==> src/rtl/user_tree_pkg.sv <==
// Shared tree types: identifiers, node records and the path_node record consumed by tree_path_emitter.
// Optional build macro used by the path logic: TREE_PATH_CHECK_EN (depth legality check).
package user_tree_pkg;

    localparam int TREE_MAX_DEPTH = 8;
    localparam int ID_W           = 16;

    typedef logic [ID_W-1:0] identifier;
    typedef logic [$clog2(TREE_MAX_DEPTH):0] tree_depth;

    typedef struct packed {
        identifier field_id;
        logic [7:0] child_count;
        logic       is_leaf;
    } node_data;

    // A node as seen in a depth-first stream: its own ID and how deep it sits.
    typedef struct packed {
        identifier field_id;
        tree_depth depth;
    } path_node;

endpackage

==> src/rtl/tree_path_stack.sv <==
// Per-depth field-ID stack: one write port, one async read port, plus the fill count of valid entries.
// The fill counter exists only when TREE_PATH_CHECK_EN is defined.
module tree_path_stack
    import user_tree_pkg::*;
#(
    parameter int MAX_DEPTH = TREE_MAX_DEPTH
) (
    input  logic                         clk_i,
    input  logic                         reset_i,
    input  logic                         wr_en,
    input  logic [$clog2(MAX_DEPTH)-1:0] wr_addr,
    input  identifier                    wr_data,
    input  logic [$clog2(MAX_DEPTH)-1:0] rd_addr,
    output identifier                    rd_data
`ifdef TREE_PATH_CHECK_EN
    ,
    output logic [$clog2(MAX_DEPTH):0]   fill
`endif
);

    localparam int AW = $clog2(MAX_DEPTH);

    identifier mem [MAX_DEPTH];

    // Entries are never reset; only slots below fill are ever read back.
    always_ff @(posedge clk_i) begin
        if (wr_en) begin
            mem[wr_addr] <= wr_data;
        end
    end

    assign rd_data = mem[rd_addr];

`ifdef TREE_PATH_CHECK_EN
    localparam logic [AW:0] FILL_ONE = 1;

    // Writing depth d leaves exactly d+1 valid entries: deeper ones are cut off.
    always_ff @(posedge clk_i or posedge reset_i) begin
        if (reset_i) begin
            fill <= '0;
        end else if (wr_en) begin
            fill <= {1'b0, wr_addr} + FILL_ONE;
        end
    end
`endif

endmodule

==> src/rtl/tree_path_emitter.sv <==
// Turns a depth-first node stream back into root-to-node field-ID paths, one ID per beat.
// Build macro TREE_PATH_CHECK_EN enables the depth legality check and the path_err pulse.
module tree_path_emitter
    import user_tree_pkg::*;
#(
    parameter int MAX_DEPTH = TREE_MAX_DEPTH
) (
    input  logic      clk_i,
    input  logic      reset_i,
    input  path_node  node,
    input  logic      node_valid,
    output logic      node_rdy,
    output identifier field_id_o,
    output logic      field_id_valid,
    input  logic      field_id_rdy,
    output logic      field_id_last,
    output logic      path_err
);

    // Handshakes: a transfer happens on a rising edge where valid and ready are both high;
    // once field_id_valid rises it stays high with stable data until field_id_rdy takes the beat.

    localparam int AW = $clog2(MAX_DEPTH);
    localparam int CW = AW + 1;

    localparam logic [0:0] ST_IDLE = 1'b0;
    localparam logic [0:0] ST_EMIT = 1'b1;

    localparam logic [CW-1:0] IDX_ONE = 1;

    logic [0:0]    state;
    logic [CW-1:0] idx;
    logic [CW-1:0] tgt;
    logic [CW-1:0] node_d;
    logic          accept;
    logic          wr_en;
    logic          at_last;
    identifier     rd_data;

    assign accept = (state == ST_IDLE) && node_valid;

`ifdef TREE_PATH_CHECK_EN
    logic [CW-1:0] fill;
    logic [31:0]   depth_wide;
    logic          node_legal;

    // Compare at full width so an oversized depth can never alias to a legal one.
    assign depth_wide = 32'(node.depth);
    assign node_d     = CW'(node.depth);
    assign node_legal = (depth_wide <= 32'(fill)) && (depth_wide < 32'(MAX_DEPTH));
    assign wr_en      = accept && node_legal;

    always_ff @(posedge clk_i or posedge reset_i) begin
        if (reset_i) begin
            path_err <= 1'b0;
        end else begin
            path_err <= accept && !node_legal;
        end
    end
`else
    assign node_d   = CW'(32'(node.depth) % 32'(MAX_DEPTH));
    assign wr_en    = accept;
    assign path_err = 1'b0;
`endif

    tree_path_stack #(
        .MAX_DEPTH (MAX_DEPTH)
    ) u_stack (
        .clk_i   (clk_i),
        .reset_i (reset_i),
        .wr_en   (wr_en),
        .wr_addr (node_d[AW-1:0]),
        .wr_data (node.field_id),
        .rd_addr (idx[AW-1:0]),
        .rd_data (rd_data)
`ifdef TREE_PATH_CHECK_EN
        ,
        .fill    (fill)
`endif
    );

    assign at_last = (idx == tgt);

    always_ff @(posedge clk_i or posedge reset_i) begin
        if (reset_i) begin
            state <= ST_IDLE;
            idx   <= '0;
            tgt   <= '0;
        end else begin
            case (state)
                ST_IDLE: begin
                    if (wr_en) begin
                        tgt   <= node_d;
                        idx   <= '0;
                        state <= ST_EMIT;
                    end
                end
                ST_EMIT: begin
                    if (field_id_rdy) begin
                        if (at_last) begin
                            state <= ST_IDLE;
                        end else begin
                            idx <= idx + IDX_ONE;
                        end
                    end
                end
                default: state <= ST_IDLE;
            endcase
        end
    end

    // All outputs decode from registered state only; nothing depends on field_id_rdy.
    assign node_rdy       = (state == ST_IDLE);
    assign field_id_valid = (state == ST_EMIT);
    assign field_id_last  = field_id_valid && at_last;
    assign field_id_o     = field_id_valid ? rd_data : '0;

endmodule

==> config.mk <==
export PLATFORM = asap7
export DESIGN_NAME = tree_path_emitter
export DESIGN_NICKNAME = d
export VERILOG_FILES = /design/src/rtl/user_tree_pkg.sv /design/src/rtl/tree_path_stack.sv /design/src/rtl/tree_path_emitter.sv
export SDC_FILE = /design/constraint.sdc
export NUM_CORES = 1
export LEC_CHECK = 0
export ABC_AREA = 1
export BUFFER_PORTS_ARGS = -buffer_cell BUFx2_ASAP7_75t_R
export CORE_MARGIN = 1
export CORE_UTILIZATION = 50
export CORNER = BC
export CTS_BUF_LIST = BUFx4_ASAP7_75t_R BUFx8_ASAP7_75t_R BUFx16f_ASAP7_75t_R
export CTS_CLUSTER_SIZE = 14
export DETAILED_ROUTE_END_ITERATION = 16
export GPL_TIMING_DRIVEN = 0
export PLACE_DENSITY_LB_ADDON = 0.2
export SYNTH_ARGS = -nofsm -noshare
export SYNTH_HDL_FRONTEND = slang
export SYNTH_SLANG_ARGS = --single-unit
export TNS_END_PERCENT = 30
==> constraint.sdc <==
# times in ps, capacitances in fF
create_clock -name clk_i -period 245 [get_ports clk_i]
set_clock_uncertainty 15 [all_clocks]
set_input_delay 73.5 -clock clk_i [delete_from_list [all_inputs] [get_ports clk_i]]
set_output_delay 73.5 -clock clk_i [all_outputs]
set_load 1 [all_outputs]
==> impl_results.md, run 1 <==
- Cells after DPL: 865
- Largest area contributor in the netlist: DFFHQNx1
- Worst Path Max Fanout: 10
- H-tree depth: 4
- Layout cell share with drive strength beyond 1: around two fifths
- Status: complete, but fails checks
- NumNets Final: between 800 and 900
- Yosys warnings: 1
- Root Buffer: BUFx4
- Die H: around 16 µm
- Comb power frac: 43.6%
- Setup violators final: 19
- Number of distinct library cells after synthesis: 26
- Worst path required time: 157 ps
- Seq pwr share: 33.1%
- Worst-path clk slew: 11 ps
- Diode count: 0
- Synthesized area per cell: 0.134 µm²
- WP data arrival: 237 ps
- Clk sinks: 136
- Rel. slew slack: between 70% and 80%
- Util after Layout: around three fifths
- Crit-path cells: BUFx4f -> BUFx4f -> AO21x1 -> AO21x1 -> AOI21x1 -> BUFx3
- Startpoint types: flop
- Synthesized instance count: ~720
- Total Die Area: 251 µm²
- Clock Power Share: 23.4%
- Switching share of power: between 30% and 40%
- Commonest cells in the netlist: DFFHQNx1 (128), OA21x2 (128), NAND2x1 (123)
- CP delay by family, top: buffers and inverters
- Seq/Total Area, Yosys: a little over two fifths
- Psw: 1.61 mW
- Hpwl dp: 1530 µm
- Failing checks: setup timing
- DRT iter0 DRCs: between 50 and 60
- CP max stage cell: DFFASRHQNx1
- Starting Density: 50.4%
- Synth Register Bits: 136
- Die width: ~16 µm
- Synth async-reset ratio: 5.88%
- Largest net degree at the start of global routing: 17
- Top_reg_cell synth: DFFHQNx1
- Pre-Repair DR Iteration Count: 3
- Via count: 6,664
- Tmin final: 325 ps
- DR WL/cell: 2.32 µm
- Slew @ Worst Pin: ~90 ps
- Overall routing resource usage: 10.5%
- Routed wire length: 2110 µm
- CTS tree: built
- Critical path type: reg2out
- I/O pin cnt: 44
- Gr ovfl total: 0
- Hold Fails Final Rpt: 0
- Maximum VDD drop: 0.0109 V
- Vias per cell: between 7 and 8
- RSZ-0062 raised after global routing: yes
- Top post-synthesis cells by area: DFFHQNx1 (39%), OA21x2 (14%), NAND2x1 (11%)
- First-pass GRT wire length: approximately 3200 µm
- I/O Buffers: 41
- Inserted Clock Buffers: 17
- Max incr delay on CP: 48 ps
- Core Rows: a little over 50
- # DRC: 0
- ANT nets after route: 0
- PwrDens: about 44,000 nW/µm²
- MaxCap Viol Count: 0
- Placer Congestion: 0.569
- Mapped Area: 95.9 µm²
- WP buf/inv: 3
- Crit end category: output port
- Clock tree buffer depth: 2
- Final std cells w/o fill: 912
- Clock Latency Late Sink: 77 ps
- Core ar.: 190 µm²
- Layout area overhead: 17.4%
- Int Pwr: 3.39 mW
- Final period util: 133%
- Worst hold path type: in2reg
- Max Slew Vio Count: 0
- Setup ws final: -80.2 ps
- Vias in the first global route: about 6,200
- P_leak: between 70 and 80 nW
- Top cell type's share of synthesized area: 38.9%
- Fmax: 3070 MHz
==> through the flow <==
stage	worst slack, ps	hold slack, ps	setup TNS (ps)	cell area (µm²)	power, mW
finish	-80.2	0.585	-1355	113	5.00
CTS	-80.1	1.36	-1376	112	4.99
global placement	-23.9	28.8	-361	102	3.63
detailed placement	-25.5	28.7	-379	102	3.65
global route	-89.2	0.399	-1527	113	5.14
floorplan	6.86	27.9	0	96.2	3.31
==> layer usage <==
layer	up-vias	wire length, µm	global-route usage (%)	share of wire [%]
M1	2553	-	-	-
M2	3744	846	24.5	40
M3	336	1070	21.8	50
M4	31	166	2.32	7.9
M5	0	34	2.35	1.6
M6	0	0	0	0
M7	-	0	0	0
==> layout by cell type (no fill, tap or decap) <==
cell         count
AND2x2          35
AND2x4           1
AND3x1          18
AND3x4           1
AO21x1          83
AOI211x1        16
AOI21x1         17
BUFx12f          7
BUFx16f         16
BUFx2           56
BUFx3           27
BUFx4            7
BUFx4f           5
BUFx6f          14
BUFx8            6
DFFASRHQNx1      8
DFFHQNx1       128
INVx1           20
INVx2            3
INVx3            2
INVx4            2
NAND2x1        123
NAND2x2          5
NOR2x1          24
NOR2x2           2
OA21x2         128
OAI21x1         40
TIEHIx1          8
TIELOx1          1
XNOR2x2          2
XOR2x2           5
==> flip-flops by register name (all words and copies together) (netlist names) <==
signal          count
u_stack.mem       128
field_id_valid      1
idx                 4
tgt                 3
==> path summary, 6_finish.rpt <==
kind | startpoint | end | slack (ps) | cells after the start
setup / recovery | idx[1] | field_id_o[13] | -80 | 6
hold reg to reg | u_stack.mem[5][8] | u_stack.mem[5][8] | 29 | 2
max in group asynchronous | reset_i | field_id_valid | 191 | 3
hold / removal | node[10] | u_stack.mem[0][6] | 0.6 | 2
setup reg to reg | field_id_valid | u_stack.mem[0][5] | 30 | 7
min in group asynchronous | reset_i | tgt[1] | 4 | 3
==> logic make-up (layout without fill, tap and decap cells) <==
logic type,after synthesis,after routing,synth area share [%]
DFF,136,136,42.1
AOI/OAI and AO/OA,284,284,31.0
other,2,9,0.0912
and+or+nand+nor,209,209,19.6
buffers and inverters,77,165,6.02
xor gates and xnor gates,7,7,1.17
==> what timing repair did <==
item,CTS,global route
pin swaps,13,7
endpoints found under the setup margin,19,19
setup buffers,4,2
gates resized for setup,61,4
gates cloned,4,0
endpoints found under the hold margin,10,4
hold buffers,3,4
==> power by group through the flow <==
stage | clock, mW | combinational [mW] | sequential (mW)
after global placement | 0 | 1.96 | 1.67
final | 1.17 | 2.18 | 1.65
after CTS | 1.17 | 2.16 | 1.65
after floorplan | 0 | 1.65 | 1.66
after detailed placement | 0 | 1.98 | 1.68
after global routing | 1.20 | 2.27 | 1.67
==> layout make-up <==
type | count | area, µm²
tie cells | 9 | 0.394
repair buffers | 58 | 4.67
inverters | 25 | 1.24
flip-flops and latches | 136 | 40.4
fillers | 974 | 77.7
clock buffers | 28 | 6.79
well taps | 102 | 2.97
clock inverters | 2 | 0.131
plain buffers | 52 | 6.34
multi-input cells | 500 | 49.8
Note: power is estimated with default switching activity, not from simulation.
==> run 2, diff against run 1 <==
- CORE_ASPECT_RATIO: unset -> 1.2
- CORE_UTILIZATION: 50 -> 34
- clock period: 245 -> 290 ps (I/O delays scaled with it)
==> run 2 against run 1 <==
  * Hold slack better by 2.7 ps
  * Largest cell class unchanged
  * Flip-flop and latch count stayed put
  * Global-route usage is 2.7 points lower
  * Non-clock buffer count is 4 lower
  * The flow still finishes with violations (setup timing)
  * Sequential share of layout area is 0.67 points lower
==> impl_results.md, run 2 (synthesized netlist as in run 1, its figures left out) <==
- Layout Cell Area excl Fill: 115 µm²
- Max reg flops: 128
- RSZ-0062 raised after global routing: yes
- Fillers: 1,334
- Inserted Clock Buffers: 17
- Max Slew Vio Count: 0
- Final std cells w/o fill: 942
- Largest net degree at the start of global routing: 17
- Comb power frac: roughly 43%
- Worst hold path type: in2async
- Starting Density: 34.7%
- Largest regs: u_stack.mem: 128 flops, idx: 4 flops, tgt: 3 flops
- Cells after DPL: 897
- Clk sinks: ~140
- Status: complete, but fails checks
- PwrDens: around 38,000 nW/µm²
- Vias in the first global route: 6,091
- First-pass GRT wire length: between 3000 and 4000 µm
- Worst-path clk slew: 11 ps
- ANT nets after route: 0
- Int Pwr: 2.92 mW
- Crit end category: output port
- Util after Layout: 41.5%
- Layout area overhead: 19.7%
- Die width: 17.3 µm
- Worst Path Max Fanout: 10
- Hpwl dp: 1670 µm
- Routed wire length: 2250 µm
- Rel. slew slack: 75.0%
- NumNets Final: 819
- I/O Buffers: 41
- Root Buffer: BUFx4
- DRT iter0 DRCs: 88
- Switching share of power: 32.8%
- P_leak: 73.9 nW
- Placer Congestion: 0.554
- Pre-Repair DR Iteration Count: 3
- Post-DP Area: 103 µm²
- Core ar.: 276 µm²
- Vias per cell: 7.00
- WP data arrival: 240 ps
- Largest register by flop count: u_stack.mem
- Maximum VDD drop: roughly 0.011 V
- Setup ws final: -51.6 ps
- H-tree depth: 4
- DR WL/cell: 2.38 µm
- Fmax: 2930 MHz
- Worst path required time: 188 ps
- Clock Power Share: 24.6%
- Seq pwr share: 32.1%
- Slew @ Worst Pin: ~80 ps
- Tmin final: 342 ps
- I/O pin cnt: 44
- Layout cell share with drive strength beyond 1: approximately two fifths
- Die H: around 20 µm
- Hold Fails Final Rpt: 0
- Failing checks: setup timing
- Startpoint types: flop
- Psw: around 1.4 mW
- Overall routing resource usage: 7.85%
- Diode count: 0
- Setup WS pre-CTS: 4.41 ps
- Final period util: 118%
- Commonest non-fill, non-tap cells in the layout: OA21x2 (128), DFFHQNx1 (128), NAND2x1 (123), AO21x1 (83), BUFx2 (44)
- Setup violators final: 17
- PnR Total Power: roughly 4.4 mW
- Clock Latency Late Sink: a little under 80 ps
- Critical path type: reg2out
- # DRC: 0
- Clock tree buffer depth: 2
- CTS tree: built
- Via count: 6,598
- Total Die Area: ~350 µm²
- Core Rows: 67
- Gr ovfl total: 0
- MaxCap Viol Count: 0
run 2: cell types whose count changed in the layout (fill, tap and decap cells not counted), moves of 2 or more:
cell / previous run / this run
BUFx16f: 16 / 20
BUFx2: 56 / 44
INVx6: 0 / 2
INVx5: 0 / 2
BUFx3: 27 / 29
BUFx6f: 14 / 19
BUFx8: 6 / 1
BUFx4: 7 / 2
run 2: path summary, 6_finish.rpt:
path	slack (ps)	start	to	cells past startpoint
hold / removal	3	reset_i	idx[3]	2
min in group clk_i	12	node[2]	tgt[2]	2
setup reg to reg	70	field_id_valid	u_stack.mem[6][11]	7
hold reg to reg	29	u_stack.mem[5][6]	u_stack.mem[5][6]	2
setup / recovery	-52	idx[0]	field_id_o[2]	7
max in group asynchronous	237	reset_i	idx[2]	2
run 2: area by class of cell:
class | instances | area, µm² | share of cell area, %
clock inverter | 9 | 1.04 | 0.902
multi-input combinational | 500 | 49.8 | 43.3
tap | 134 | 3.91 | 3.40
buffer | 52 | 6.53 | 5.69
tie | 9 | 0.394 | 0.343
clock buffer | 23 | 6.79 | 5.92
timing repair buffer | 54 | 4.78 | 4.17
inverter | 25 | 1.25 | 1.09
sequential | 136 | 40.4 | 35.1
run 2: power by group through the flow:
stage	sequential, mW	combinational (mW)	clock, mW
2_1_floorplan	1.40	1.40	0
3_3_place_gp	1.42	1.67	0
3_5_place_dp	1.42	1.68	0
4_1_cts	1.40	1.88	1.08
5_1_grt	1.41	1.97	1.10
6_report	1.40	1.89	1.07
run 2: worst max-delay path, stage by stage (launching register included):
cell,delay (ps)
DFFASRHQNx1,42
BUFx6f,19
BUFx12f,17
BUFx12f,16
AO21x1,16
OA21x2,18
AOI21x1,8
BUFx2,15
run 2: per-stage QoR:
stage / hold slack, ps / setup TNS (ps)
after floorplan: 27.9 / 0
after global placement: 28.8 / 0
after detailed placement: 28.8 / 0
after CTS: 2.03 / -861
after global routing: 1.63 / -986
final: 3.28 / -849
run 2: routing by layer:
layer | vias up | wire length (µm) | track usage [%]
M1 | 2547 | - | -
M5 | 0 | 35 | 1.59
M4 | 32 | 131 | 1.82
M3 | 249 | 1140 | 16.3
M6 | 0 | 0 | 0
M2 | 3770 | 943 | 18.3
M7 | - | 0 | 0
run 2: timing repair:
item / 4_1_cts / 5_1_grt
setup buffers: 8 / 0
pin swaps: 20 / 8
gates cloned: 5 / 0
setup endpoints to repair: 18 / 18
resized for setup: 70 / 10
hold buffers: 0 / 0
==> run 3, diff against run 2 <==
- SYNTH_HIERARCHICAL: unset -> 1
- SYNTH_MINIMUM_KEEP_SIZE: unset -> 0
==> run 3 against run 2 <==
  * The run still ends with setup timing unresolved
  * Clock-buffer cell count unchanged
  * Final cell count up 16%
  * Core utilization down 1.2 points
  * Clock power about the same
  * Sequential power up 12%
  * Synthesized cell count up 21%
  * Maximum frequency down 8.1%
  * Register-to-register slack worse by 4 ps
  * Largest power group unchanged
==> impl_results.md, run 3 <==
- Clock tree buffer depth: 2
- NumNets Final: roughly 960
- Worst hold path type: in2async
- First-pass GRT wire length: 3480 µm
- Core ar.: ~300 µm²
- Largest register by flop count: u_stack/mem
- DR WL/cell: around 2.0 µm
- Overall routing resource usage: 7.35%
- Largest net degree at the start of global routing: 17
- Status: complete, but fails checks
- M4 Use GR: 1.77%
- Synth async-reset ratio: 5.88%
- Most common cell after layout, fill and taps aside: NAND2x1
- CP max stage cell: DFFASRHQNx1
- Busiest grt layer: M2
- M3 Use GR: 15.3%
- Startpoint types: flop
- Util after Layout: 40.3%
- I/O Buffers: between 40 and 50
- Most common cell in the netlist: NAND2x1
- Inserted Clock Buffers: 17
- # DRC: 0
- Worst Path Max Fanout: 8
- Final period util: 128%
- M2 Use GR: 16.8%
- Synth Register Bits: roughly 140
- CTS tree: built
- Placer Congestion: around 0.56
- Clock Latency Late Sink: 78 ps
- Commonest non-fill, non-tap cells in the layout: NAND2x1 (148), DFFHQNx1 (128), OAI21x1 (104), INVx1 (101), NOR2x1 (88)
- Slew @ Worst Pin: 81.8 ps
- Hold Fails Final Rpt: 0
- RSZ-0062 raised after global routing: yes
- Failing checks: setup timing
- Largest regs: u_stack/mem: 128 flops, idx: 4 flops, tgt: 3 flops
- Starting Density: between 30% and 40%
- Die H: between 20 and 25 µm
- Final std cells w/o fill: 1,094
- Top post-synthesis cells by area: DFFHQNx1 (35%), NAND2x1 (12%), OAI21x1 (11%)
- Tmin final: between 300 and 400 ps
- Cells after DPL: 1,052
- Gr ovfl total: 0
- Top_reg_cell synth: DFFHQNx1
- Mapped Area: 106 µm²
- Yosys warnings: 33
- Hpwl dp: 1740 µm
- Die width: ~18 µm
- Synthesized area per cell: between 0.1 and 0.15 µm²
- Fmax: 2690 MHz
- Reg area: between 40 and 50 µm²
- Core Rows: 71
- ANT nets after route: 0
- Commonest cells in the netlist: NAND2x1 (152), DFFHQNx1 (128), OAI21x1 (104)
- Vias per cell: 6.07
- Vias in the first global route: 6,309
- Largest area contributor in the netlist: DFFHQNx1
- WP data arrival: 270 ps
- Max Slew Vio Count: 0
- Fillers: about 1,600
- Max reg flops: 128
- Top cell type's share of synthesized area: around a third
- Critical path type: reg2out
- Diode count: 0
- PwrDens: 39,900 nW/µm²
- Setup ws final: -81.7 ps
- Setup TNS: -1312 ps
- Total Die Area: slightly below 400 µm²
- Worst path required time: ~190 ps
- Crit end category: output port
- DRT iter0 DRCs: 109
- Crit-path cells: BUFx6f -> INVx5 -> BUFx12f -> BUFx12f -> BUFx12f -> NAND2x2 -> AOI21x1 -> OAI21x1 -> NAND2x1 -> AND2x2 -> BUFx3
- I/O pin cnt: between 40 and 50
- Worst-path clk slew: 11 ps
- Layout cell share with drive strength beyond 1: 31.9%
- Area of the multi-input gates: ~56 µm²
- Synthesized instance count: 862
- H-tree depth: 4
- Root Buffer: BUFx4
- Maximum VDD drop: roughly 0.013 V
- P_leak: roughly 80 nW
- CP most frequent cell: BUFx12f
- Setup violators final: 18
- Layout area overhead: 16.8%
- Max incr delay on CP: between 40 and 50 ps
- Number of distinct library cells after synthesis: 29
- MaxCap Viol Count: 0
- Routed wire length: 2230 µm
- Via count: around 6,600
- Pre-Repair DR Iteration Count: 3
- Seq/Total Area, Yosys: a little under two fifths
- Clk sinks: between 100 and 150
- Rel. slew slack: 74.5%
-- run 3: kinds of logic after synthesis --
logic type	synth area share, %
simple gates	27.1
compound gates	24.1
buf+inv	9.68
flops	37.9
xor+xnor	1.05
other cells	0.0822
-- run 3: final cells by class --
type / instances / share of cell area [%]
Buffer: 51 / 5.39
Clock buffer: 23 / 5.47
Clock inverter: 9 / 0.505
Inverter: 108 / 3.95
Multi-Input combinational cell: 565 / 45.0
Sequential cell: 136 / 32.5
Tap cell: 142 / 3.33
Tie cell: 9 / 0.317
Timing Repair Buffer: 51 / 3.52
-- run 3: final timing paths --
path / from / end / slack [ps] / cells after the start
setup / recovery: idx[0] / field_id_o[12] / -82 / 11
min in group clk_i: node[0] / tgt[0] / 12 / 2
hold reg to reg: u_stack/mem[1][8] / u_stack/mem[1][8] / 30 / 2
setup reg to reg: field_id_valid / u_stack/mem[4][8] / 66 / 7
max in group asynchronous: reset_i / idx[1] / 237 / 2
hold / removal: reset_i / field_id_valid / 4 / 2
-- run 3: worst max-delay path: cells and delay by family, from the launching register on --
family | cells | cell delay, ps
AO/OA/AOI/OAI | 2 | 20
buffers and inverters | 6 | 81
flip-flops | 1 | 42
AND/OR/NAND/NOR | 3 | 37
-- run 3: power breakdown --
group	internal [mW]	total (mW)	switching, mW	leakage, nW
combinational	1.13	2.33	1.21	52.2
sequential	1.40	1.57	0.172	20.3
clock	0.699	1.04	0.344	7.24
total	3.23	4.95	1.72	79.8
-- run 3: layer usage --
metal / up-vias / routed length [µm]
M2: 3642 / 973
M1: 2819 / -
M4: 42 / 69
M5: 0 / 41
M6: 0 / 0
M7: - / 0
M3: 135 / 1140
-- run 3: per-stage QoR --
stage	cell area [µm²]	hold slack, ps	setup WS (ps)	total power, mW
global route	124	0.626	-94.5	5.13
CTS	124	1.32	-83.9	4.98
detailed placement	114	29.5	-21.4	3.78
finish	124	3.71	-81.7	4.95
global placement	114	29.5	-21.9	3.77
floorplan	107	28.6	15.9	3.50
-- run 3: what timing repair did --
action | in CTS | in global routing
pin swaps | 10 | 13
setup buffers | 4 | 0
hold endpoints to repair | 0 | 0
setup endpoints to repair | 18 | 18
gates cloned | 6 | 0
hold buffers | 0 | 0
gates resized for setup | 37 | 6
